This design was run with a modified .lib file in place of the original IHP SG13G2 PDK's. Gate delays, capacitances and power were changed (see the excerpt below), so these are not the results of the original IHP SG13G2. The PDK's .lef, .gds and wire RC files are unchanged.

[src/rtl/posit_to_fir_pkg.sv]
// Shared types and width helpers for the posit unpacker and the PPU datapath.
// fir_t below is sized for the default 8-bit, ES=0 posit configuration.
package posit_to_fir_pkg;

  function automatic int te_w(input int n, input int es);
    return $clog2(n) + es + 2;
  endfunction

  function automatic int frac_w(input int n);
    return n;
  endfunction

  // Two's complement, widest supported posit is 32 bits.
  function automatic logic [31:0] c2(input logic [31:0] x);
    return ~x + 32'd1;
  endfunction

  localparam int FIR_N      = 8;
  localparam int FIR_ES     = 0;
  localparam int FIR_TE_W   = te_w(FIR_N, FIR_ES);
  localparam int FIR_FRAC_W = frac_w(FIR_N);

  typedef struct packed {
    logic                        sign;
    logic signed [FIR_TE_W-1:0]  te;
    logic [FIR_FRAC_W-1:0]       frac;
  } fir_t;

endpackage

[src/rtl/posit_to_fir_dec.sv]
// Combinational posit field decoder: sign, specials, regime k, exponent,
// regime length (run plus terminator) and the magnitude word.
module posit_to_fir_dec
  import posit_to_fir_pkg::*;
#(
  parameter int N     = 8,
  parameter int ES    = 0,
  parameter int S     = $clog2(N),
  parameter int EXP_W = (ES > 0) ? ES : 1
) (
  input  logic [N-1:0]     i_bits,
  output logic             o_sign,
  output logic             o_is_zero,
  output logic             o_is_nar,
  output logic signed [S:0] o_k,
  output logic [EXP_W-1:0] o_exp,
  output logic [S-1:0]     o_reg_len,
  output logic [N-1:0]     o_mant
);

  logic [N-1:0] w_abs;
  logic         w_r0;
  logic         w_term;
  int           w_run;

  always_comb begin
    w_abs  = i_bits[N-1] ? N'(c2(32'(i_bits))) : i_bits;
    w_r0   = w_abs[N-2];
    w_run  = 0;
    w_term = 1'b0;
    for (int i = N - 2; i >= 0; i--) begin
      if (!w_term) begin
        if (w_abs[i] == w_r0) w_run = w_run + 1;
        else                  w_term = 1'b1;
      end
    end
  end

  assign o_sign    = i_bits[N-1];
  assign o_is_zero = (i_bits == '0);
  assign o_is_nar  = (i_bits == {1'b1, {(N-1){1'b0}}});
  assign o_k       = w_r0 ? (S+1)'(w_run - 1) : (S+1)'(-w_run);
  // A run reaching bit 0 has no terminator, so its length is already N-1.
  assign o_reg_len = w_term ? S'(w_run + 1) : S'(w_run);
  assign o_mant    = w_abs;

  if (ES > 0) begin : g_exp
    logic [N-1:0] w_after_reg;
    assign w_after_reg = w_abs << (int'(o_reg_len) + 1);
    assign o_exp       = EXP_W'(w_after_reg >> (N - ES));
  end else begin : g_noexp
    assign o_exp = '0;
  end

endmodule

[src/rtl/posit_to_fir.sv]
// Two-stage posit-to-FIR unpacker: s1 registers decoder fields, s2 registers
// the normalised FIR. Valid/ready on both sides, full throughput.
module posit_to_fir
  import posit_to_fir_pkg::*;
#(
  parameter int N      = 8,
  parameter int ES     = 0,
  parameter int S      = $clog2(N),
  parameter int TE_W   = te_w(N, ES),
  parameter int FRAC_W = frac_w(N)
) (
  input  logic              clk,
  input  logic              rst,
  input  logic              in_valid,
  output logic              in_ready,
  input  logic [N-1:0]      in_bits,
  output logic              out_valid,
  input  logic              out_ready,
  output logic              out_sign,
  output logic [TE_W-1:0]   out_te,
  output logic [FRAC_W-1:0] out_frac,
  output logic              out_is_zero,
  output logic              out_is_nar
);

  localparam int EXP_W = (ES > 0) ? ES : 1;

  typedef struct packed {
    logic                    sign;
    logic signed [TE_W-1:0]  te;
    logic [FRAC_W-1:0]       frac;
    logic                    is_zero;
    logic                    is_nar;
  } fir_flags_t;

  logic              w_dec_sign, w_dec_zero, w_dec_nar;
  logic signed [S:0] w_dec_k;
  logic [EXP_W-1:0]  w_dec_exp;
  logic [S-1:0]      w_dec_reg_len;
  logic [N-1:0]      w_dec_mant;

  posit_to_fir_dec #(.N(N), .ES(ES), .S(S), .EXP_W(EXP_W)) u_dec (
    .i_bits    (in_bits),
    .o_sign    (w_dec_sign),
    .o_is_zero (w_dec_zero),
    .o_is_nar  (w_dec_nar),
    .o_k       (w_dec_k),
    .o_exp     (w_dec_exp),
    .o_reg_len (w_dec_reg_len),
    .o_mant    (w_dec_mant)
  );

  logic              r_vld_p1, r_sign_p1, r_zero_p1, r_nar_p1;
  logic signed [S:0] r_k_p1;
  logic [EXP_W-1:0]  r_exp_p1;
  logic [S-1:0]      r_reg_len_p1;
  logic [N-1:0]      r_mant_p1;
  logic              r_vld_p2;
  fir_flags_t        r_fir_p2;

  logic w_adv2, w_load1;

  assign w_adv2   = r_vld_p1 && (!r_vld_p2 || out_ready);
  assign in_ready = !r_vld_p1 || w_adv2;
  assign w_load1  = in_valid && in_ready;

  // ---- stage 1 -> stage 2 boundary: normalise fraction, form total exponent
  int                     w_shamt;
  logic [N-1:0]           w_shifted, w_frac_n;
  logic [FRAC_W-1:0]      w_frac;
  logic signed [TE_W-1:0] w_te;
  fir_flags_t             w_fir;

  if (FRAC_W >= N) begin : g_frac_pad
    assign w_frac = FRAC_W'(w_frac_n) << (FRAC_W - N);
  end else begin : g_frac_cut
    assign w_frac = w_frac_n[N-1 -: FRAC_W];
  end

  always_comb begin
    w_shamt   = int'(r_reg_len_p1) + ES + 1;
    w_shifted = (w_shamt >= N) ? '0 : (r_mant_p1 << w_shamt);
    w_frac_n  = {1'b1, {(N-1){1'b0}}} | (w_shifted >> 1);
    w_te      = (TE_W'(r_k_p1) <<< ES) + $signed(TE_W'(r_exp_p1));
    w_fir         = '0;
    w_fir.sign    = r_sign_p1;
    w_fir.te      = w_te;
    w_fir.frac    = w_frac;
    if (r_zero_p1) begin
      w_fir         = '0;
      w_fir.is_zero = 1'b1;
    end else if (r_nar_p1) begin
      w_fir        = '0;
      w_fir.sign   = 1'b1;
      w_fir.is_nar = 1'b1;
    end
  end

  always_ff @(posedge clk) begin
    if (rst) begin
      r_vld_p1     <= 1'b0;
      r_sign_p1    <= 1'b0;
      r_zero_p1    <= 1'b0;
      r_nar_p1     <= 1'b0;
      r_k_p1       <= '0;
      r_exp_p1     <= '0;
      r_reg_len_p1 <= '0;
      r_mant_p1    <= '0;
      r_vld_p2     <= 1'b0;
      r_fir_p2     <= '0;
    end else begin
      r_vld_p1 <= w_load1 || (r_vld_p1 && !w_adv2);
      if (w_load1) begin
        r_sign_p1    <= w_dec_sign;
        r_zero_p1    <= w_dec_zero;
        r_nar_p1     <= w_dec_nar;
        r_k_p1       <= w_dec_k;
        r_exp_p1     <= w_dec_exp;
        r_reg_len_p1 <= w_dec_reg_len;
        r_mant_p1    <= w_dec_mant;
      end
      r_vld_p2 <= w_adv2 || (r_vld_p2 && !out_ready);
      if (w_adv2) r_fir_p2 <= w_fir;
    end
  end

  // ---- stage 2 outputs
  assign out_valid   = r_vld_p2;
  assign out_sign    = r_fir_p2.sign;
  assign out_te      = r_fir_p2.te;
  assign out_frac    = r_fir_p2.frac;
  assign out_is_zero = r_fir_p2.is_zero;
  assign out_is_nar  = r_fir_p2.is_nar;

endmodule

[config.mk]
export PLATFORM = ihp-sg13g2
export DESIGN_NAME = posit_to_fir
export DESIGN_NICKNAME = d
export VERILOG_FILES = /design/src/rtl/posit_to_fir_pkg.sv /design/src/rtl/posit_to_fir_dec.sv /design/src/rtl/posit_to_fir.sv
export SDC_FILE = /design/constraint.sdc
export NUM_CORES = 1
export LEC_CHECK = 0
export ABC_AREA = 1
export BUFFER_PORTS_ARGS = -buffer_cell sg13g2_buf_1
export CAP_MARGIN = 40
export CORE_ASPECT_RATIO = 1.5
export CORE_MARGIN = 24
export CORE_UTILIZATION = 65
export CTS_BUF_LIST = sg13g2_buf_8
export DETAILED_ROUTE_END_ITERATION = 10
export GPL_ROUTABILITY_DRIVEN = 1
export LIB_FILES = /design/modified/sg13g2_stdcell_typ_1p20V_25C.lib
export PLACE_DENSITY = 0.89
export SYNTH_ARGS = -nofsm -noshare
export SYNTH_HDL_FRONTEND = slang
export SYNTH_HIERARCHICAL = 1
export SYNTH_SLANG_ARGS = --single-unit
[constraint.sdc]
create_clock -name clk -period 2.6 [get_ports clk]
set_input_delay 0.26 -clock clk [delete_from_list [all_inputs] [get_ports clk]]
set_output_delay 0.26 -clock clk [all_outputs]
set_load 0.05 [all_outputs]
[ihp-sg13g2_excerpts/config.mk]
# Excerpt of ihp-sg13g2/config.mk
# The design's config.mk overrides what is set with ?=.
export DONT_USE_CELLS += \
sg13g2_lgcp_1 \
sg13g2_sighold \
sg13g2_slgcp_1 \
sg13g2_dfrbp_2
export IO_PLACER_V ?= Metal2
export IO_PLACER_H ?= Metal3
export CORE_MARGIN ?= 17.5
export PLACE_DENSITY ?= 0.65
export MIN_ROUTING_LAYER    ?= Metal2
export MAX_ROUTING_LAYER    ?= Metal5
[ihp-sg13g2_excerpts/tech.lef]
# Excerpt of ihp-sg13g2/lef/sg13g2_tech.lef
LAYER Metal1
  TYPE ROUTING ;
  DIRECTION HORIZONTAL ;
  PITCH 0.42 ;
  WIDTH 0.16 ;
END Metal1
LAYER Metal2
  TYPE ROUTING ;
  DIRECTION VERTICAL ;
  PITCH 0.48 ;
  WIDTH 0.20 ;
END Metal2
LAYER Metal3
  TYPE ROUTING ;
  DIRECTION HORIZONTAL ;
  PITCH 0.42 ;
  WIDTH 0.20 ;
END Metal3
LAYER Metal4
  TYPE ROUTING ;
  DIRECTION VERTICAL ;
  PITCH 0.48 ;
  WIDTH 0.20 ;
END Metal4
LAYER Metal5
  TYPE ROUTING ;
  DIRECTION HORIZONTAL ;
  PITCH 0.42 ;
  WIDTH 0.20 ;
END Metal5
# Excerpt of ihp-sg13g2/lef/sg13g2_stdcell.lef
SITE CoreSite
  CLASS CORE ;
  SIZE 0.48 BY 3.78 ;
END CoreSite
[ihp-sg13g2_excerpts/setRC.tcl]
# Excerpt of ihp-sg13g2/setRC.tcl
# kohm/um and pF/um, for estimates until the routed wires are extracted.
set_layer_rc -layer Metal2 -resistance 2.53519E-03 -capacitance 1.69121E-04
set_layer_rc -layer Metal3 -resistance 1.54329E-03 -capacitance 1.82832E-04
set_layer_rc -layer Metal4 -resistance 6.31424E-04 -capacitance 1.66454E-04
set_layer_rc -layer Metal5 -resistance 6.84051E-04 -capacitance 8.57431E-05
set_wire_rc -signal -resistance 2.07259E-03 -capacitance 1.73072E-04
set_wire_rc -clock -resistance 2.48603E-03 -capacitance 1.44812E-04
[ihp-sg13g2_excerpts/modified/cells.lib]
/* modified .lib: these are not the original PDK's values */
/* Excerpt of the modified library that the flow read. Cells: for some kinds of gate, the type with
   the most total area after synthesis (run 1). Some cells of the worst setup path after synthesis
   (run 1) are included. Delay tables are given for some arcs of that path, cut to the rows and
   columns near its slews and loads. Of an arc's conditions, only those that set its delay on the
   path are kept. The other tables are samples, cut to their first index points. Everything else is
   left out. */
/* /design/modified/sg13g2_stdcell_typ_1p20V_25C.lib (modified) */
library (sg13g2_stdcell_typ_1p20V_25C) {
  delay_model : table_lookup;
  capacitive_load_unit (1,pf);
  leakage_power_unit : "1pW";
  time_unit : "1ns";
  voltage_unit : "1V";
  nom_voltage : 1.2;
  power_lut_template (POWER_7x7ds1) {
    variable_1 : input_transition_time;
    variable_2 : total_output_net_capacitance;
  }
  lu_table_template (TIMING_DELAY_7x7ds1) {
    variable_1 : input_net_transition;
    variable_2 : total_output_net_capacitance;
  }
  power_lut_template (passive_POWER_7x1ds1) {
    variable_1 : input_transition_time;
  }
  cell (sg13g2_a21o_1) {
    area : 12.7008;
    cell_leakage_power : 106.058;
    pin (X) {
      direction : "output";
      function : "((A1*A2)+B1)";
      timing () {
        related_pin : "A1";
        timing_sense : positive_unate;
        timing_type : combinational;
        cell_rise (TIMING_DELAY_7x7ds1) {
          index_1 ("0.0186, 0.0966");
          index_2 ("0.001, 0.0234");
          values ( \
            "0.0872302, 0.163577", \
            "0.125974, 0.202456" \
          );
        }
      }
    }
    pin (A1) {
      direction : "input";
      capacitance : 0.00236429;
      rise_capacitance : 0.00235768;
      fall_capacitance : 0.00237092;
    }
    pin (A2) {
      direction : "input";
      capacitance : 0.00244239;
      rise_capacitance : 0.00248071;
      fall_capacitance : 0.00240405;
    }
    pin (B1) {
      direction : "input";
      capacitance : 0.00228952;
      rise_capacitance : 0.00234549;
      fall_capacitance : 0.00223356;
    }
  }
  cell (sg13g2_buf_1) {
    area : 7.2576;
    cell_leakage_power : 63.9839;
    pin (X) {
      direction : "output";
      function : "A";
      timing () {
        related_pin : "A";
        timing_sense : positive_unate;
        timing_type : combinational;
        cell_rise (TIMING_DELAY_7x7ds1) {
          index_1 ("0.0186, 0.0966");
          index_2 ("0.001, 0.0234, 0.039");
          values ( \
            "0.0422458, 0.0980178, 0.135057", \
            "0.0705282, 0.126844, 0.163944" \
          );
        }
      }
    }
    pin (A) {
      direction : "input";
      capacitance : 0.0028066;
      rise_capacitance : 0.00284299;
      fall_capacitance : 0.00277022;
    }
  }
  cell (sg13g2_dfrbpq_1) {
    area : 48.9888;
    cell_leakage_power : 280.784;
    pin (Q) {
      direction : "output";
      function : "IQ";
      timing () {
        related_pin : "CLK";
        timing_sense : non_unate;
        timing_type : rising_edge;
        cell_rise (TIMING_DELAY_7x7ds1) {
          index_1 ("0.0186, 0.0966, 0.174");
          index_2 ("0.001, 0.0234, 0.039");
          values ( \
            "0.12505, 0.177245, 0.211898", \
            "0.155106, 0.207762, 0.242507", \
            "0.175642, 0.2282, 0.262937" \
          );
        }
      }
    }
    pin (CLK) {
      direction : "input";
      capacitance : 0.00238192;
      rise_capacitance : 0.00255364;
      fall_capacitance : 0.00218159;
      internal_power () {
        rise_power (passive_POWER_7x1ds1) {
          index_1 ("0.0186, 0.0966");
          values ( \
            "0.0209889, 0.0202549" \
          );
        }
      }
    }
    pin (D) {
      direction : "input";
      capacitance : 0.00122087;
      rise_capacitance : 0.0012122;
      fall_capacitance : 0.00122956;
    }
    pin (RESET_B) {
      direction : "input";
      capacitance : 0.00437453;
      rise_capacitance : 0.00438307;
      fall_capacitance : 0.00436741;
    }
    ff (IQ,IQN) {
      clear : "RESET_B'";
      clocked_on : "CLK";
      next_state : "D";
    }
  }
  cell (sg13g2_inv_1) {
    area : 5.4432;
    cell_leakage_power : 39.062;
    pin (Y) {
      direction : "output";
      function : "!(A)";
    }
    pin (A) {
      direction : "input";
      capacitance : 0.0028101;
      rise_capacitance : 0.00286082;
      fall_capacitance : 0.0027594;
    }
  }
  cell (sg13g2_inv_2) {
    area : 7.2576;
    pin (Y) {
      direction : "output";
      function : "!(A)";
      timing () {
        related_pin : "A";
        timing_sense : negative_unate;
        timing_type : combinational;
        cell_fall (TIMING_DELAY_7x7ds1) {
          index_1 ("0.0186, 0.0966, 0.174");
          index_2 ("0.001, 0.0468, 0.078");
          values ( \
            "0.0159186, 0.0659335, 0.0976635", \
            "0.0314807, 0.107869, 0.142637", \
            "0.0395252, 0.139095, 0.179963" \
          );
        }
      }
    }
    pin (A) {
      direction : "input";
      capacitance : 0.00556138;
      rise_capacitance : 0.00566087;
      fall_capacitance : 0.00546188;
    }
  }
  cell (sg13g2_nand2_1) {
    area : 7.2576;
    cell_leakage_power : 46.31;
    pin (Y) {
      direction : "output";
      function : "!(A*B)";
      internal_power () {
        related_pin : "B";
        rise_power (POWER_7x7ds1) {
          index_1 ("0.0186, 0.0966, 0.174");
          index_2 ("0.001, 0.0234, 0.039");
          values ( \
            "0.00316495, 0.00340433, 0.00336428", \
            "0.00291743, 0.00318346, 0.00319189", \
            "0.00310619, 0.0030834, 0.00314361" \
          );
        }
      }
    }
    pin (A) {
      direction : "input";
      capacitance : 0.00354969;
      rise_capacitance : 0.003601;
      fall_capacitance : 0.00349839;
    }
    pin (B) {
      direction : "input";
      capacitance : 0.00366309;
      rise_capacitance : 0.00380812;
      fall_capacitance : 0.00351805;
    }
  }
  cell (sg13g2_nand2_2) {
    area : 10.8864;
    pin (Y) {
      direction : "output";
      function : "!(A*B)";
      timing () {
        related_pin : "A";
        timing_sense : negative_unate;
        timing_type : combinational;
        cell_rise (TIMING_DELAY_7x7ds1) {
          index_1 ("0.0186, 0.0966, 0.174");
          index_2 ("0.001, 0.0468");
          values ( \
            "0.0134936, 0.0572174", \
            "0.0257215, 0.0853723", \
            "0.0316297, 0.107556" \
          );
        }
      }
      timing () {
        related_pin : "B";
        timing_sense : negative_unate;
        timing_type : combinational;
        cell_rise (TIMING_DELAY_7x7ds1) {
          index_1 ("0.0186, 0.0966");
          index_2 ("0.001, 0.0468");
          values ( \
            "0.0162444, 0.0596143", \
            "0.03219, 0.0881126" \
          );
        }
      }
    }
    pin (A) {
      direction : "input";
      capacitance : 0.00687769;
      rise_capacitance : 0.00699159;
      fall_capacitance : 0.00676381;
    }
    pin (B) {
      direction : "input";
      capacitance : 0.00702715;
      rise_capacitance : 0.00732134;
      fall_capacitance : 0.00673296;
    }
  }
  cell (sg13g2_nor2_1) {
    area : 7.2576;
    cell_leakage_power : 91.2159;
    pin (Y) {
      direction : "output";
      function : "!(A+B)";
      timing () {
        related_pin : "A";
        timing_sense : negative_unate;
        timing_type : combinational;
        cell_rise (TIMING_DELAY_7x7ds1) {
          index_1 ("0.0186, 0.0966, 0.174");
          index_2 ("0.001, 0.0234, 0.039");
          values ( \
            "0.04027, 0.166, 0.252188", \
            "0.0629862, 0.195878, 0.282356", \
            "0.0753293, 0.221948, 0.309529" \
          );
        }
      }
    }
    pin (A) {
      direction : "input";
      capacitance : 0.00377044;
      rise_capacitance : 0.0037351;
      fall_capacitance : 0.00380578;
    }
    pin (B) {
      direction : "input";
      capacitance : 0.00361963;
      rise_capacitance : 0.00371103;
      fall_capacitance : 0.00352822;
    }
  }
  cell (sg13g2_o21ai_1) {
    area : 9.072;
    cell_leakage_power : 91.1808;
    pin (Y) {
      direction : "output";
      function : "!((A1+A2)*B1)";
      timing () {
        related_pin : "B1";
        timing_sense : negative_unate;
        timing_type : combinational;
        when : "(!A1 * A2)";
        cell_rise (TIMING_DELAY_7x7ds1) {
          index_1 ("0.0186, 0.0966");
          index_2 ("0.001, 0.0234");
          values ( \
            "0.0159889, 0.0633564", \
            "0.0304951, 0.0898262" \
          );
        }
      }
      internal_power () {
        related_pin : "B1";
        rise_power (POWER_7x7ds1) {
          index_1 ("0.0186, 0.0966, 0.174");
          index_2 ("0.001, 0.0234, 0.039");
          values ( \
            "0.00257195, 0.00335189, 0.00334031", \
            "0.00233903, 0.00299344, 0.00305262", \
            "0.00256422, 0.00277375, 0.00298083" \
          );
        }
      }
    }
    pin (A1) {
      direction : "input";
      capacitance : 0.00337155;
      rise_capacitance : 0.00346418;
      fall_capacitance : 0.00327892;
    }
    pin (A2) {
      direction : "input";
      capacitance : 0.0033406;
      rise_capacitance : 0.00352754;
      fall_capacitance : 0.00315366;
    }
    pin (B1) {
      direction : "input";
      capacitance : 0.00320963;
      rise_capacitance : 0.00329962;
      fall_capacitance : 0.00311964;
    }
  }
  cell (sg13g2_tiehi) {
    area : 7.2576;
    cell_leakage_power : 58.0661;
    pin (L_HI) {
      direction : "output";
      function : "1";
    }
  }
  cell (sg13g2_xnor2_1) {
    area : 14.5152;
    cell_leakage_power : 99.3312;
    pin (Y) {
      direction : "output";
      function : "!(A^B)";
      timing () {
        related_pin : "B";
        timing_sense : non_unate;
        timing_type : combinational;
        cell_rise (TIMING_DELAY_7x7ds1) {
          index_1 ("0.0186, 0.0966");
          index_2 ("0.001, 0.0234");
          values ( \
            "0.0438402, 0.167595", \
            "0.0701584, 0.201087" \
          );
        }
      }
    }
    pin (A) {
      direction : "input";
      capacitance : 0.00494718;
      rise_capacitance : 0.00497638;
      fall_capacitance : 0.00491797;
    }
    pin (B) {
      direction : "input";
      capacitance : 0.00447771;
      rise_capacitance : 0.00449646;
      fall_capacitance : 0.00445897;
    }
  }
}
The following results are with the modified .lib, not the original.
After elaboration in Yosys (flattened, before gate mapping) --
Index checks and enable logic that the tools add are counted.
Storage, ports and cells: register bits 36, input port bits 12, output and inout port bits 18, logic and storage cells 74
Cells by class: add/subtract/negate cells 10, $lt $le $gt $ge 1, equality and inequality tests 7, shift-type cells 1, mux-type cells 28, bitwise gates (word level) 1, reductions and logical operators 13
Operators with widths (number):
- $mux 4 | 11
- $mux 16 | 2
- $add 4x2->4 const B | 4
- $mux 8 | 2
- $mux 1 | 11
- $add 8x1->8 const B | 1
- $eq 8x8->1 const B | 1
- $logic_not 8->1 | 1
- $not 8->8 | 1
- $shl 8x4->8 | 1
- $eq 1x1->1 | 6
- $add 3x1->4 const B | 1
- $ge 4x4->1 const B | 1
- $logic_and 1x1->1 | 4
- $logic_not 1->1 | 4
- $logic_or 1x1->1 | 4
- $neg 4->4 | 1
- $sub 4x2->4 const B | 1
- $add 2x1->3 const B | 1
- $add 3x2->3 const B | 1
- $mux 3 | 1
- $mux 2 | 1

Depth between registers and ports, before layout --
Gate-level depths: netlist (run 1).
word-level depth 22, mapped depth 22

Modules after synthesis --
Netlist (run 1), hierarchy kept.
Modules (own cells, without submodules):
- posit_to_fir | times used 1, cells an instance 280, area each 3695.9 um^2, sequential area each 1812.6 um^2
- posit_to_fir_dec | times used 1, cells an instance 82, area each 738.5 um^2, sequential area each 0.0 um^2

Worst setup path before layout (run 1) --
No wires, ideal clock.
path kind input -> register, start in in_bits[2], end reg r_k_p1[1], setup time 92 ps, arrival 1144 ps, data required time 2508 ps, path slack 1363 ps, stages 20, path buffers 0, path through inv_2 > nand3_1 > inv_1 > nand4_1 > nand3_1 > nand2_2 > xnor2_1 > nand2_2 > inv_2 > o21ai_1 > nand2_2 > inv_2 > nand2_2 > nand2_2 > nand2_2 > nand2_2 > o21ai_1 > inv_1 > o21ai_1 > inv_1
Between the ends: cells in the longest elaborated chain, start to end 22
Ends and longest elaborated chain:
- start, declared | line posit_to_fir.sv:16 | input logic [N-1:0] in_bits,
- $not 8->8 | line posit_to_fir_pkg.sv:15 | return ~x + 32'd1;
- $add 8x1->8 | line posit_to_fir_pkg.sv:15
- $mux 8 * | line posit_to_fir_dec.sv:27 | w_abs = i_bits[N-1] ? N'(c2(32'(i_bits))) : i_bits;
- $eq 1x1->1 | line posit_to_fir_dec.sv:33 | if (w_abs[i] == w_r0) w_run = w_run + 1;
- $mux 2 | line posit_to_fir_dec.sv:33
- $add 2x1->3 | line posit_to_fir_dec.sv:33
- $mux 4 | line posit_to_fir_dec.sv:33
- $mux 4 | line posit_to_fir_dec.sv:32 | if (!w_term) begin
- [7 not listed]
- $mux 4 | line posit_to_fir_dec.sv:33
- $mux 4 | line posit_to_fir_dec.sv:32
- $add 4x2->4 | line posit_to_fir_dec.sv:33
- $mux 4 | line posit_to_fir_dec.sv:33
- $mux 4 | line posit_to_fir_dec.sv:32
- $neg 4->4 or $sub 4x2->4 (tied branches) | line posit_to_fir_dec.sv:42 | assign o_k = w_r0 ? (S+1)'(w_run - 1) : (S+1)'(-w_run);
- $mux 4 * | line posit_to_fir_dec.sv:42
- named net w_dec_k[1] | line posit_to_fir.sv:37 | logic signed [S:0] w_dec_k;
- end signal, assigned | line posit_to_fir.sv:117 | r_k_p1 <= w_dec_k;
- end, declared | line posit_to_fir.sv:54 | logic signed [S:0] r_k_p1;
Mark *: on every way through the listed nets, which the timed path passes. The rest lies on a longest branch. A chain may end at the register's enable or synchronous reset.

Worst setup path after layout (run 1) --
start in in_bits[0], end reg r_k_p1[1]
Same word-level chain as after synthesis.

Use of the excerpt's cells after synthesis (run 1) --
Instances and area:
- dfrbpq_1 | number 37, total area 1812.6 um^2
- o21ai_1 | number 61, total area 553.4 um^2
- nand2_1 | number 66, total area 479.0 um^2
- inv_1 | number 86, total area 468.1 um^2
- nand2_2 | number 14, total area 152.4 um^2
- xnor2_1 | number 10, total area 145.2 um^2
- buf_1 | number 7, total area 50.8 um^2
- inv_2 | number 7, total area 50.8 um^2
- nor2_1 | number 5, total area 36.3 um^2
- a21o_1 | number 2, total area 25.4 um^2
- tiehi | number 1, total area 7.3 um^2
- types not in the excerpt (14) | number 66, total area 653.2 um^2
- all cells | number 362, total area 4434.4 um^2

Worst setup path after synthesis (run 1), arc by arc --
No wires, ideal clock.
Start of the path: path kind input -> register, input arrival 0.2600 ns
Arcs:
- inv_2 | arc A to Y, edges fall to rise, slew at the input 0.0000 ns, fanout 2, load capacitance 0.0074 pF, arc delay 0.0207 ns, output arrival 0.2807 ns
- nand3_1 | arc A to Y, edges rise to fall, slew at the input 0.0176 ns, fanout 3, load capacitance 0.0094 pF, arc delay 0.0625 ns, output arrival 0.3432 ns
- inv_1 | arc A to Y, edges fall to rise, slew at the input 0.0662 ns, fanout 1, load capacitance 0.0036 pF, arc delay 0.0380 ns, output arrival 0.3813 ns
- nand4_1 | arc A to Y, edges rise to fall, slew at the input 0.0299 ns, fanout 3, load capacitance 0.0098 pF, arc delay 0.0867 ns, output arrival 0.4679 ns
- nand3_1 | arc A to Y, edges fall to rise, slew at the input 0.0944 ns, fanout 1, load capacitance 0.0070 pF, arc delay 0.0466 ns, output arrival 0.5146 ns
- nand2_2 | arc A to Y, edges rise to fall, slew at the input 0.0370 ns, fanout 8, load capacitance 0.0303 pF, arc delay 0.0661 ns, output arrival 0.5807 ns
- xnor2_1 | arc B to Y, edges fall to rise, slew at the input 0.0668 ns, fanout 4, load capacitance 0.0188 pF, arc delay 0.1619 ns, output arrival 0.7426 ns
- nand2_2 | arc B to Y, edges rise to fall, slew at the input 0.1720 ns, fanout 2, load capacitance 0.0087 pF, arc delay 0.0610 ns, output arrival 0.8036 ns
- inv_2 | arc A to Y, edges fall to rise, slew at the input 0.0364 ns, fanout 2, load capacitance 0.0069 pF, arc delay 0.0284 ns, output arrival 0.8319 ns
- o21ai_1 | arc B1 to Y, edges rise to fall, slew at the input 0.0229 ns, fanout 2, load capacitance 0.0099 pF, arc delay 0.0425 ns, output arrival 0.8745 ns
- nand2_2 | arc A to Y, edges fall to rise, slew at the input 0.0474 ns, fanout 2, load capacitance 0.0102 pF, arc delay 0.0279 ns, output arrival 0.9024 ns
- inv_2 | arc A to Y, edges rise to fall, slew at the input 0.0302 ns, fanout 1, load capacitance 0.0067 pF, arc delay 0.0250 ns, output arrival 0.9274 ns
- nand2_2 | arc B to Y, edges fall to rise, slew at the input 0.0171 ns, fanout 2, load capacitance 0.0106 pF, arc delay 0.0250 ns, output arrival 0.9523 ns
- nand2_2 | arc A to Y, edges rise to fall, slew at the input 0.0226 ns, fanout 1, load capacitance 0.0068 pF, arc delay 0.0275 ns, output arrival 0.9798 ns
- nand2_2 | arc A to Y, edges fall to rise, slew at the input 0.0239 ns, fanout 1, load capacitance 0.0070 pF, arc delay 0.0202 ns, output arrival 1.0000 ns
- nand2_2 | arc A to Y, edges rise to fall, slew at the input 0.0240 ns, fanout 1, load capacitance 0.0033 pF, arc delay 0.0226 ns, output arrival 1.0227 ns
- o21ai_1 | arc A1 to Y, edges fall to rise, slew at the input 0.0163 ns, fanout 1, load capacitance 0.0029 pF, arc delay 0.0482 ns, output arrival 1.0708 ns
- inv_1 | arc A to Y, edges rise to fall, slew at the input 0.0427 ns, fanout 1, load capacitance 0.0031 pF, arc delay 0.0292 ns, output arrival 1.1000 ns
- o21ai_1 | arc B1 to Y, edges fall to rise, slew at the input 0.0193 ns, fanout 1, load capacitance 0.0029 pF, arc delay 0.0201 ns, output arrival 1.1201 ns
- inv_1 | arc A to Y, edges rise to fall, slew at the input 0.0410 ns, fanout 1, load capacitance 0.0012 pF, arc delay 0.0241 ns, output arrival 1.1442 ns
End of the path: arrival 1.1442 ns, data required time 2.5075 ns, path slack 1.3633 ns

The following results are with the modified .lib, not the original.
==> results of run 1 <==
[cell type report]
cell class	instances	share of cell area
multi-input cells	213	0.374
inverters	97	0.111
clock inverters	3	0.00319
clock buffers	9	0.0415
tie cells	38	0.0539
flip-flops and latches	37	0.354
repair buffers	44	0.0624
[metal layers]
metal / wire length (um) / up-vias
Metal1: - / 1244
Metal2: 4140 / 922
Metal3: 2670 / 93
Metal4: 545 / 2
Metal5: 4 / -
[flip-flops by register name (all words and copies together) (netlist names)]
register	flops
r_mant_p1	8
r_nar_p1	1
out_te	5
r_vld_p1	1
r_zero_p1	1
out_frac	8
r_exp_p1	1
out_is_zero	1
out_sign	1
out_valid	1
r_k_p1	4
r_reg_len_p1	3
out_is_nar	1
r_sign_p1	1
[where the power goes]
part	total, mW	switching [mW]	internal (mW)
sequential	1.57	0.0173	1.55
combinational	0.276	0.159	0.117
clock	0.582	0.146	0.436
total	2.42	0.322	2.10
[per-stage QoR]
stage                     area [um2]  hold slack, ns
after global placement          4890           0.229
after detailed placement        4890           0.234
final                           5120           0.238
after global routing            5120           0.250
after CTS                       5120           0.239
after floorplan                 4700           0.222
[kinds of logic (layout without fill, tap and decap cells)]
logic type,count (synthesis),count (layout),synth area share
simple gates,139,139,0.266
buf+inv,110,153,0.157
compound gates,64,64,0.133
other cells,2,38,0.00327
xor+xnor,10,10,0.0327
flops,37,37,0.409
[layout by cell type, fill, tap and decap left out, drive strengths merged, types with 2 or more instances in the layout]
cell / netlist / routed
inv: 97 / 100
nand2: 80 / 80
o21ai: 61 / 61
buf: 13 / 53
dfrbpq: 37 / 37
tiehi: 1 / 37
nand3: 24 / 24
nand2b: 18 / 18
xnor2: 10 / 10
nor2: 8 / 8
nand4: 5 / 5
nor3: 2 / 2
a21o: 2 / 2
[worst max-delay path: cells and delay by family]
family	cells	cell delay [ns]
compound gates	3	0.12
simple gates	10	0.53
xor+xnor	1	0.20
buf+inv	7	0.32
[path summary, 6_finish.rpt]
| check | from | end | slack [ns] | depth (start not counted) |
|---|---|---|---|---|
| min | r_mant_p1[5] | r_mant_p1[5] | 0.24 | 2 |
| min reg2reg | r_mant_p1[5] | r_mant_p1[5] | 0.24 | 2 |
| max | in_bits[0] | r_k_p1[1] | 1.23 | 21 |
| max reg2reg | r_reg_len_p1[0] | out_frac[0] | 1.66 | 8 |
==> summary.txt, run 1 <==
Outcome
  • Run status: complete, no violations

STA
  • Max-fanout violation count: 0
  • Achievable Freq: 730 MHz
  • Worst Setup Slack, final: 1.23 ns
  • RSZ-0062 raised after global routing: false
  • Tightest Pin Transition: 0.203 ns
  • Setup TNS: 0 ns
  • Max_slew headroom: 0.919
  • Post-route clock period utilization: 0.527
  • Pins Over Slew Limit: 0
  • Clock Skews: a little under 0.003 ns
  • Setup Viol. Count Final: 0
  • Final hold vios: 0
  • Post-layout min period: 1.37 ns

Worst hold path
  • Hold Crit Class: reg -> reg

Power and ir drop
  • VDD IR-drop max: 5.34 mV
  • Pwr/cell area: 473 nW/um2
  • Pwr Total: 2.42 mW
  • P_leak: ~94 nW

GRT
  • First-pass GRT wire length: 12100 um
  • GRT Overall Usage: 0.0621
  • Most used routing layer: Metal2
  • Largest net degree at the start of global routing: 9
  • Grt ovf: 0
  • Initial antenna violation count: 0
  • Vias in the first global route: 2069
  • Metal3 usage: 0.0802
  • Metal2 usage: 0.183
  • GR Util Metal4: 0

Layout
  • Nets@finish: 452
  • Final cell count without fillers: between 400 and 500
  • # fillers: 310
  • Area occupied by multi-input gates: 1910 um2
  • Register area: 1810 um2
  • Ant. Diodes: 0
  • Share of cells above drive strength 1: 0.0862
  • Final core occ: 0.775
  • Synthesis-to-finish area growth: 15.4%

Floorplanning
  • Die Y-Extent: about 150 um
  • Tap Cells: 0
  • DIE AREA: about 17000 um2
  • Num ports: 30
  • Die W: 115 um
  • Core area: between 6000 and 7000 um2
  • Initial core utilization: 0.671
  • Site row count: 26

Synthesis
  • Synth top cells by count: inv_1, nand2_1, o21ai_1
  • Yosys top cell area share: 0.409
  • Leading post-synthesis cells by cell area: dfrbpq_1, o21ai_1, nand2_1, inv_1, nand3_1
  • Distinct cells, synth: 25
  • Seq/Total Area, Yosys: 0.409
  • Dominant cell type by area after synthesis: dfrbpq_1
  • Post-Synthesis Cells: 362
  • FF+latch count, synth: 37
  • Avg Cell Area, Syn: 12.2 um2
  • Netlist Area Pre-Place: 4430 um2
  • Top_reg_cell synth: dfrbpq_1
  • Count leader, synth: inv_1
  • Yosys warns: 4

Place
  • Placed cell count: 429
  • IO buf count: 29
  • DP HPWL: 5960 um
  • Dpl ws: 1.09 ns
  • GP Congestion: 0.498

Clock network
  • Root buf cell: buf_8
  • Worst-Skew Late Latency: 0.15 ns
  • H-tree levels: 3
  • Post-CTS setup buffers: 0
  • Num Clock Sinks: 37
  • PostCTS Resize Cnt: 0
  • Worst-path clk slew: 0.02 ns
  • CTS tree: done
  • Hold Buf Count CTS: 0
  • Clock Path Buffers: 2
  • TritonCTS Buffers: 9

Drt
  • Routed vias/inst: slightly above 5
  • Total routed wirelength: about 7400 um
  • Via count: 2261
  • DR pass1 iterations: 4
  • DR DRC count: 0
  • First DRT Iteration DRCs: approximately 160
  • DR WL/cell: 16.7 um
  • Antenna Nets Post-Route: 0

Critical path
  • Critical Path Source Type: input pin
  • Crit-path slowest cell: xnor2_1
  • Max FO, Critical Path: 8
  • Crit-path cells: buf_1 -> inv_4 -> nand3_1 -> inv_1 -> nand4_1 -> nand3_1 -> nand2_2 -> xnor2_1 -> nand2_2 -> inv_2 -> o21ai_1 -> nand2_2 -> inv_2 -> nand2_2 -> nand2_2 -> nand2_2 -> nand2_2 -> o21ai_1 -> inv_1 -> o21ai_1 -> inv_1
  • Worst Path Required: between 2 and 3 ns
  • Top cell by count, worst path: nand2_2
  • Largest stage delay, worst path: about 0.2 ns
  • Worst setup path class: in -> reg
  • Critical path arrival: approximately 1.4 ns
  • Crit end category: flip-flop

Flow run
  • Max-cap violations: 0
(Power assumes the default switching activity.)
==> run 2, diff against run 1 <==
--- a/config.mk
+++ b/config.mk
@@ -10,12 +10,12 @@
 export CAP_MARGIN = 40
 export CORE_ASPECT_RATIO = 1.5
 export CORE_MARGIN = 24
-export CORE_UTILIZATION = 65
+export CORE_UTILIZATION = 61
 export CTS_BUF_LIST = sg13g2_buf_8
 export DETAILED_ROUTE_END_ITERATION = 10
 export GPL_ROUTABILITY_DRIVEN = 1
 export LIB_FILES = /design/modified/sg13g2_stdcell_typ_1p20V_25C.lib
-export PLACE_DENSITY = 0.89
+export PLACE_DENSITY = 0.84
 export SYNTH_ARGS = -nofsm -noshare
 export SYNTH_HDL_FRONTEND = slang
 export SYNTH_HIERARCHICAL = 1
==> constraint.sdc (replaced) <==
create_clock -name clk -period 1.45 [get_ports clk]
set_input_delay 0.145 -clock clk [delete_from_list [all_inputs] [get_ports clk]]
set_output_delay 0.145 -clock clk [all_outputs]
set_load 0.05 [all_outputs]
The following results are with the modified .lib, not the original.
==> summary.txt, run 2 (synthesized netlist as in run 1, its figures left out) <==
Outcome
  • Run status: complete, no violations

Worst hold path
  • Hold Path Stages: 3
  • HP Start: in_valid
  • Hold Crit Class: in -> reg
  • Hold endpoint: r_vld_p1

Clock network
  • Num Clock Sinks: 37
  • Clock Path Buffers: 2
  • TritonCTS Buffers: 9
  • PostCTS Resize Cnt: 0
  • Root buf cell: buf_8
  • Worst-path clk slew: 0.02 ns
  • Hold Buf Count CTS: 0
  • Post-CTS setup buffers: 0
  • H-tree levels: 3
  • CTS tree: done
  • Worst-Skew Late Latency: ~0.15 ns

STA
  • Post-route clock period utilization: 0.861
  • RSZ-0062 raised after global routing: false
  • Final hold vios: 0
  • Setup Viol. Count Final: 0
  • Post-layout min period: about 1.2 ns
  • Max_slew headroom: 0.920
  • Clock Skews: 0.00177 ns
  • Tightest Pin Transition: 0.201 ns
  • Pins Over Slew Limit: 0
  • Setup TNS: 0 ns
  • Achievable Freq: 801 MHz
  • Max-fanout violation count: 0

Drt
  • Total routed wirelength: 7310 um
  • DR WL/cell: 16.6 um
  • Antenna Nets Post-Route: 0
  • Via count: around 2200
  • DR DRC count: 0
  • First DRT Iteration DRCs: about 160
  • Routed vias/inst: 4.95
  • DR pass1 iterations: 4

Layout
  • Nets@finish: 451
  • Synthesis-to-finish area growth: 15.3%
  • Ant. Diodes: 0
  • Share of cells above drive strength 1: 0.0864
  • Most frequent cells in the layout: inv_1, nand2_1, o21ai_1
  • Most common cell after layout, fill and taps aside: inv_1

Power and ir drop
  • Pwr/cell area: 851 nW/um2
  • VDD IR-drop max: 9.63 mV
  • P_leak: 104 nW
  • Pwr Total: 4.35 mW

Place
  • IO buf count: 29
  • DP HPWL: 5680 um
  • GP Congestion: 0.522

Critical path
  • Largest stage delay, worst path: 0.19 ns
  • FF-to-FF path depth: 11
  • Worst r2r src: r_reg_len_p1[0]
  • Crit-path cells: buf_1 -> inv_4 -> nand3_1 -> inv_1 -> nand4_1 -> nand3_1 -> nand2_2 -> xnor2_1 -> nand2_2 -> inv_2 -> o21ai_1 -> nand2_2 -> inv_2 -> nand2_2 -> nand2_2 -> nand2_2 -> nand2_2 -> o21ai_1 -> inv_1 -> o21ai_1 -> inv_1
  • Critical Path Source Type: input pin
  • Max FO, Critical Path: 8
  • RR Endpoint: out_frac[6]
  • Worst Path Required: 1.51 ns
  • Worst setup path class: in -> reg
  • Critical path arrival: between 1 and 1.5 ns
  • Crit-path slowest cell: xnor2_1
  • Largest delay contributor family on the critical path: simple AND/OR/NAND/NOR gates
  • FF-to-FF setup slack: around 0.56 ns
  • Top cell by count, worst path: nand2_2
  • Crit end category: flip-flop
  • Buffers and inverters on the worst path: 7

GRT
  • GRT Overall Usage: 0.0595
  • First-pass GRT wire length: 12200 um
  • Initial antenna violation count: 0
  • Grt ovf: 0
  • Vias in the first global route: 2129
  • Largest net degree at the start of global routing: 9

Floorplanning
  • Num ports: 30
  • DIE AREA: 17900 um2
  • Initial core utilization: 0.648
  • Die W: about 120 um
  • Site row count: 26
  • Core area: 6840 um2
  • Tap Cells: 0
  • Die Y-Extent: 152 um

Flow run
  • Max-cap violations: 0
## run 2: cell type report
| type | count | area [um2] |
|---|---|---|
| clock buffers | 9 | 212 |
| clock inverters | 3 | 16.3 |
| fillers | 355 | 1730 |
| inverters | 97 | 570 |
| multi-input cells | 213 | 1910 |
| flip-flops and latches | 37 | 1810 |
| tie cells | 38 | 276 |
| repair buffers | 43 | 312 |
## run 2: how the worst max path moves through the flow
stage               startpoint        end  slack, ns  cells after the start
finish              in_bits[0]  r_k_p1[1]       0.20                     21
global route        in_bits[0]  r_k_p1[1]       0.09                     21
global placement    in_bits[0]  r_k_p1[1]       0.14                     21
detailed placement  in_bits[0]  r_k_p1[1]       0.05                     21
CTS                 in_bits[0]  r_k_p1[1]       0.21                     21
floorplan           in_bits[2]  r_k_p1[1]       0.33                     20
## run 2: metal layers
metal / track usage / wire (um)
Metal5: 0 / 0
Metal4: 0 / 384
Metal3: 0.0803 / 2770
Metal2: 0.168 / 4160
## run 2: worst min-delay path, stage by stage
cell and delay (ns):
buf_1 0.07, o21ai_1 0.06, inv_1 0.02
## run 2: power breakdown
part           switching (mW)  internal [mW]  total, mW
Sequential             0.0333           2.78       2.81
Combinational           0.280          0.209      0.489
Clock                   0.268          0.782       1.05
Total                   0.581           3.77       4.35
## run 2: per-stage QoR
stage / std cells / setup slack (ns) / hold slack [ns] / cell area (um2) / utilization
after floorplan: 398 / 0.328 / 0.222 / 4700 / -
after global placement: 428 / 0.142 / 0.232 / 4880 / 0.714
after detailed placement: 428 / 0.0540 / 0.234 / 4880 / 0.714
after CTS: 440 / 0.210 / 0.161 / 5110 / 0.747
after global routing: 440 / 0.0870 / 0.158 / 5110 / 0.747
final: 440 / 0.202 / 0.173 / 5110 / 0.747
==> run 3, diff against run 2 <==
--- a/config.mk
+++ b/config.mk
@@ -15,6 +15,7 @@
 export DETAILED_ROUTE_END_ITERATION = 10
 export GPL_ROUTABILITY_DRIVEN = 1
 export LIB_FILES = /design/modified/sg13g2_stdcell_typ_1p20V_25C.lib
+export MAX_ROUTING_LAYER = Metal4
 export PLACE_DENSITY = 0.84
 export SYNTH_ARGS = -nofsm -noshare
 export SYNTH_HDL_FRONTEND = slang
The following results are with the modified .lib, not the original.
==> summary.txt, run 3 (synthesized netlist as in run 1, its figures left out) <==
Outcome
  • Run status: complete, no violations

Clock network
  • H-tree levels: 3
  • Clock Path Buffers: 2
  • Num Clock Sinks: 37
  • Worst-Skew Late Latency: 0.15 ns
  • Root buf cell: buf_8
  • Post-CTS setup buffers: 0
  • Hold Buf Count CTS: 0
  • PostCTS Resize Cnt: 0
  • Worst-path clk slew: around 0.02 ns
  • CTS tree: done
  • TritonCTS Buffers: 9

Place
  • IO buf count: 29
  • Placed cell count: roughly 430
  • DP HPWL: 5680 um
  • Post-DP Area: 4880 um2
  • GP Congestion: 0.646

Power and ir drop
  • Pwr/cell area: 849 nW/um2
  • P_leak: 104 nW
  • VDD IR-drop max: roughly 9.6 mV

STA
  • Pins Over Slew Limit: 0
  • Achievable Freq: 799 MHz
  • Post-route clock period utilization: 0.863
  • Max-fanout violation count: 0
  • RSZ-0062 raised after global routing: false
  • Setup Viol. Count Final: 0
  • Clock Skews: 0.00254 ns
  • Max_slew headroom: 0.921
  • Final hold vios: 0
  • Post-layout min period: 1.25 ns
  • Setup TNS: 0 ns
  • Tightest Pin Transition: 0.199 ns

Drt
  • Metal4 WL: approximately 480 um
  • Highest routed layer: Metal4
  • DR WL/cell: roughly 16 um
  • DR pass1 iterations: 4
  • First DRT Iteration DRCs: 156
  • WL Metal2: ~4000 um
  • Via count: around 2200
  • DR DRC count: 0
  • Routed vias/inst: roughly 5
  • Detail Route Metal3 WL: 2790 um
  • Antenna Nets Post-Route: 0
  • Total routed wirelength: 7220 um

Critical path
  • Crit end category: flip-flop
  • Worst Setup SP: in_bits[0]
  • Worst r2r src: r_reg_len_p1[0]
  • Critical path arrival: 1.31 ns
  • Worst Path Required: around 1.5 ns
  • Worst setup path class: in -> reg
  • Critical Path Source Type: input pin
  • Max FO, Critical Path: 8

Floorplanning
  • Tap Cells: 0
  • Initial core utilization: 0.648
  • Num ports: 30
  • Core area: 6840 um2
  • Die Y-Extent: ~150 um
  • DIE AREA: 17900 um2
  • Die W: between 100 and 150 um
  • Site row count: 26

GRT
  • Grt ovf: 0
  • First-pass GRT wire length: 12200 um
  • Vias in the first global route: between 2000 and 2500
  • Initial antenna violation count: 0
  • GRT Overall Usage: 0.0820
  • Largest net degree at the start of global routing: 9

Layout
  • Final cell count without fillers: 440
  • Share of cells above drive strength 1: 0.0864
  • Most common cell after layout, fill and taps aside: inv_1
  • Design Area, Final: 5110 um2
  • Synthesis-to-finish area growth: 15.3%
  • Ant. Diodes: 0
  • Nets@finish: 451
  • Most frequent cells in the layout: inv_1, nand2_1, o21ai_1

Worst hold path
  • Hold Crit Class: in -> reg
  • HP Start: in_valid

Flow run
  • Max-cap violations: 0
-- run 3: cell counts in the layout (fill, tap and decap cells not counted) --
No cell type changed its count.
-- run 3: worst max-delay path: stages --
cell and delay (ns):
buf_1 0.11, inv_4 0.03, nand3_1 0.08, inv_1 0.05, nand4_1 0.10, nand3_1 0.06
nand2_2 0.08, xnor2_1 0.19, nand2_2 0.07, inv_2 0.03, o21ai_1 0.05, nand2_2 0.03
inv_2 0.03, nand2_2 0.03, nand2_2 0.03, nand2_2 0.02, nand2_2 0.02, o21ai_1 0.05
inv_1 0.03, o21ai_1 0.02, inv_1 0.03
-- run 3: layout make-up --
cell class	instances	area, um2
multi-input combinational	213	1910
sequential	37	1810
timing repair buffer	43	312
clock inverter	3	16.3
clock buffer	9	212
inverter	97	570
fill	355	1730
tie	38	276
-- run 3: metrics by stage --
stage | utilization | power [mW] | hold WS [ns] | setup WS, ns
after global placement | 0.714 | 3.30 | 0.232 | 0.142
after global routing | 0.747 | 4.47 | 0.159 | 0.0878
after floorplan | - | 3.22 | 0.222 | 0.328
after CTS | 0.747 | 4.36 | 0.161 | 0.210
final | 0.747 | 4.34 | 0.174 | 0.199
after detailed placement | 0.714 | 3.31 | 0.234 | 0.0540
-- run 3: worst paths after layout --
kind | endpoint | slack, ns | cells after the start
max | r_k_p1[1] | 0.20 | 21
min | r_vld_p1 | 0.17 | 3
max reg2reg | out_frac[6] | 0.55 | 11
min reg2reg | out_is_zero | 0.23 | 2
-- run 3: layer usage --
metal	vias up	track usage
Metal2	875	0.166
Metal1	1244	-
Metal3	75	0.0807
Metal5	-	-
Metal4	0	0
-- run 3: power breakdown --
group	internal [mW]	switching, mW
Combinational	0.209	0.279
Clock	0.782	0.262
Sequential	2.78	0.0329
Total	3.77	0.574
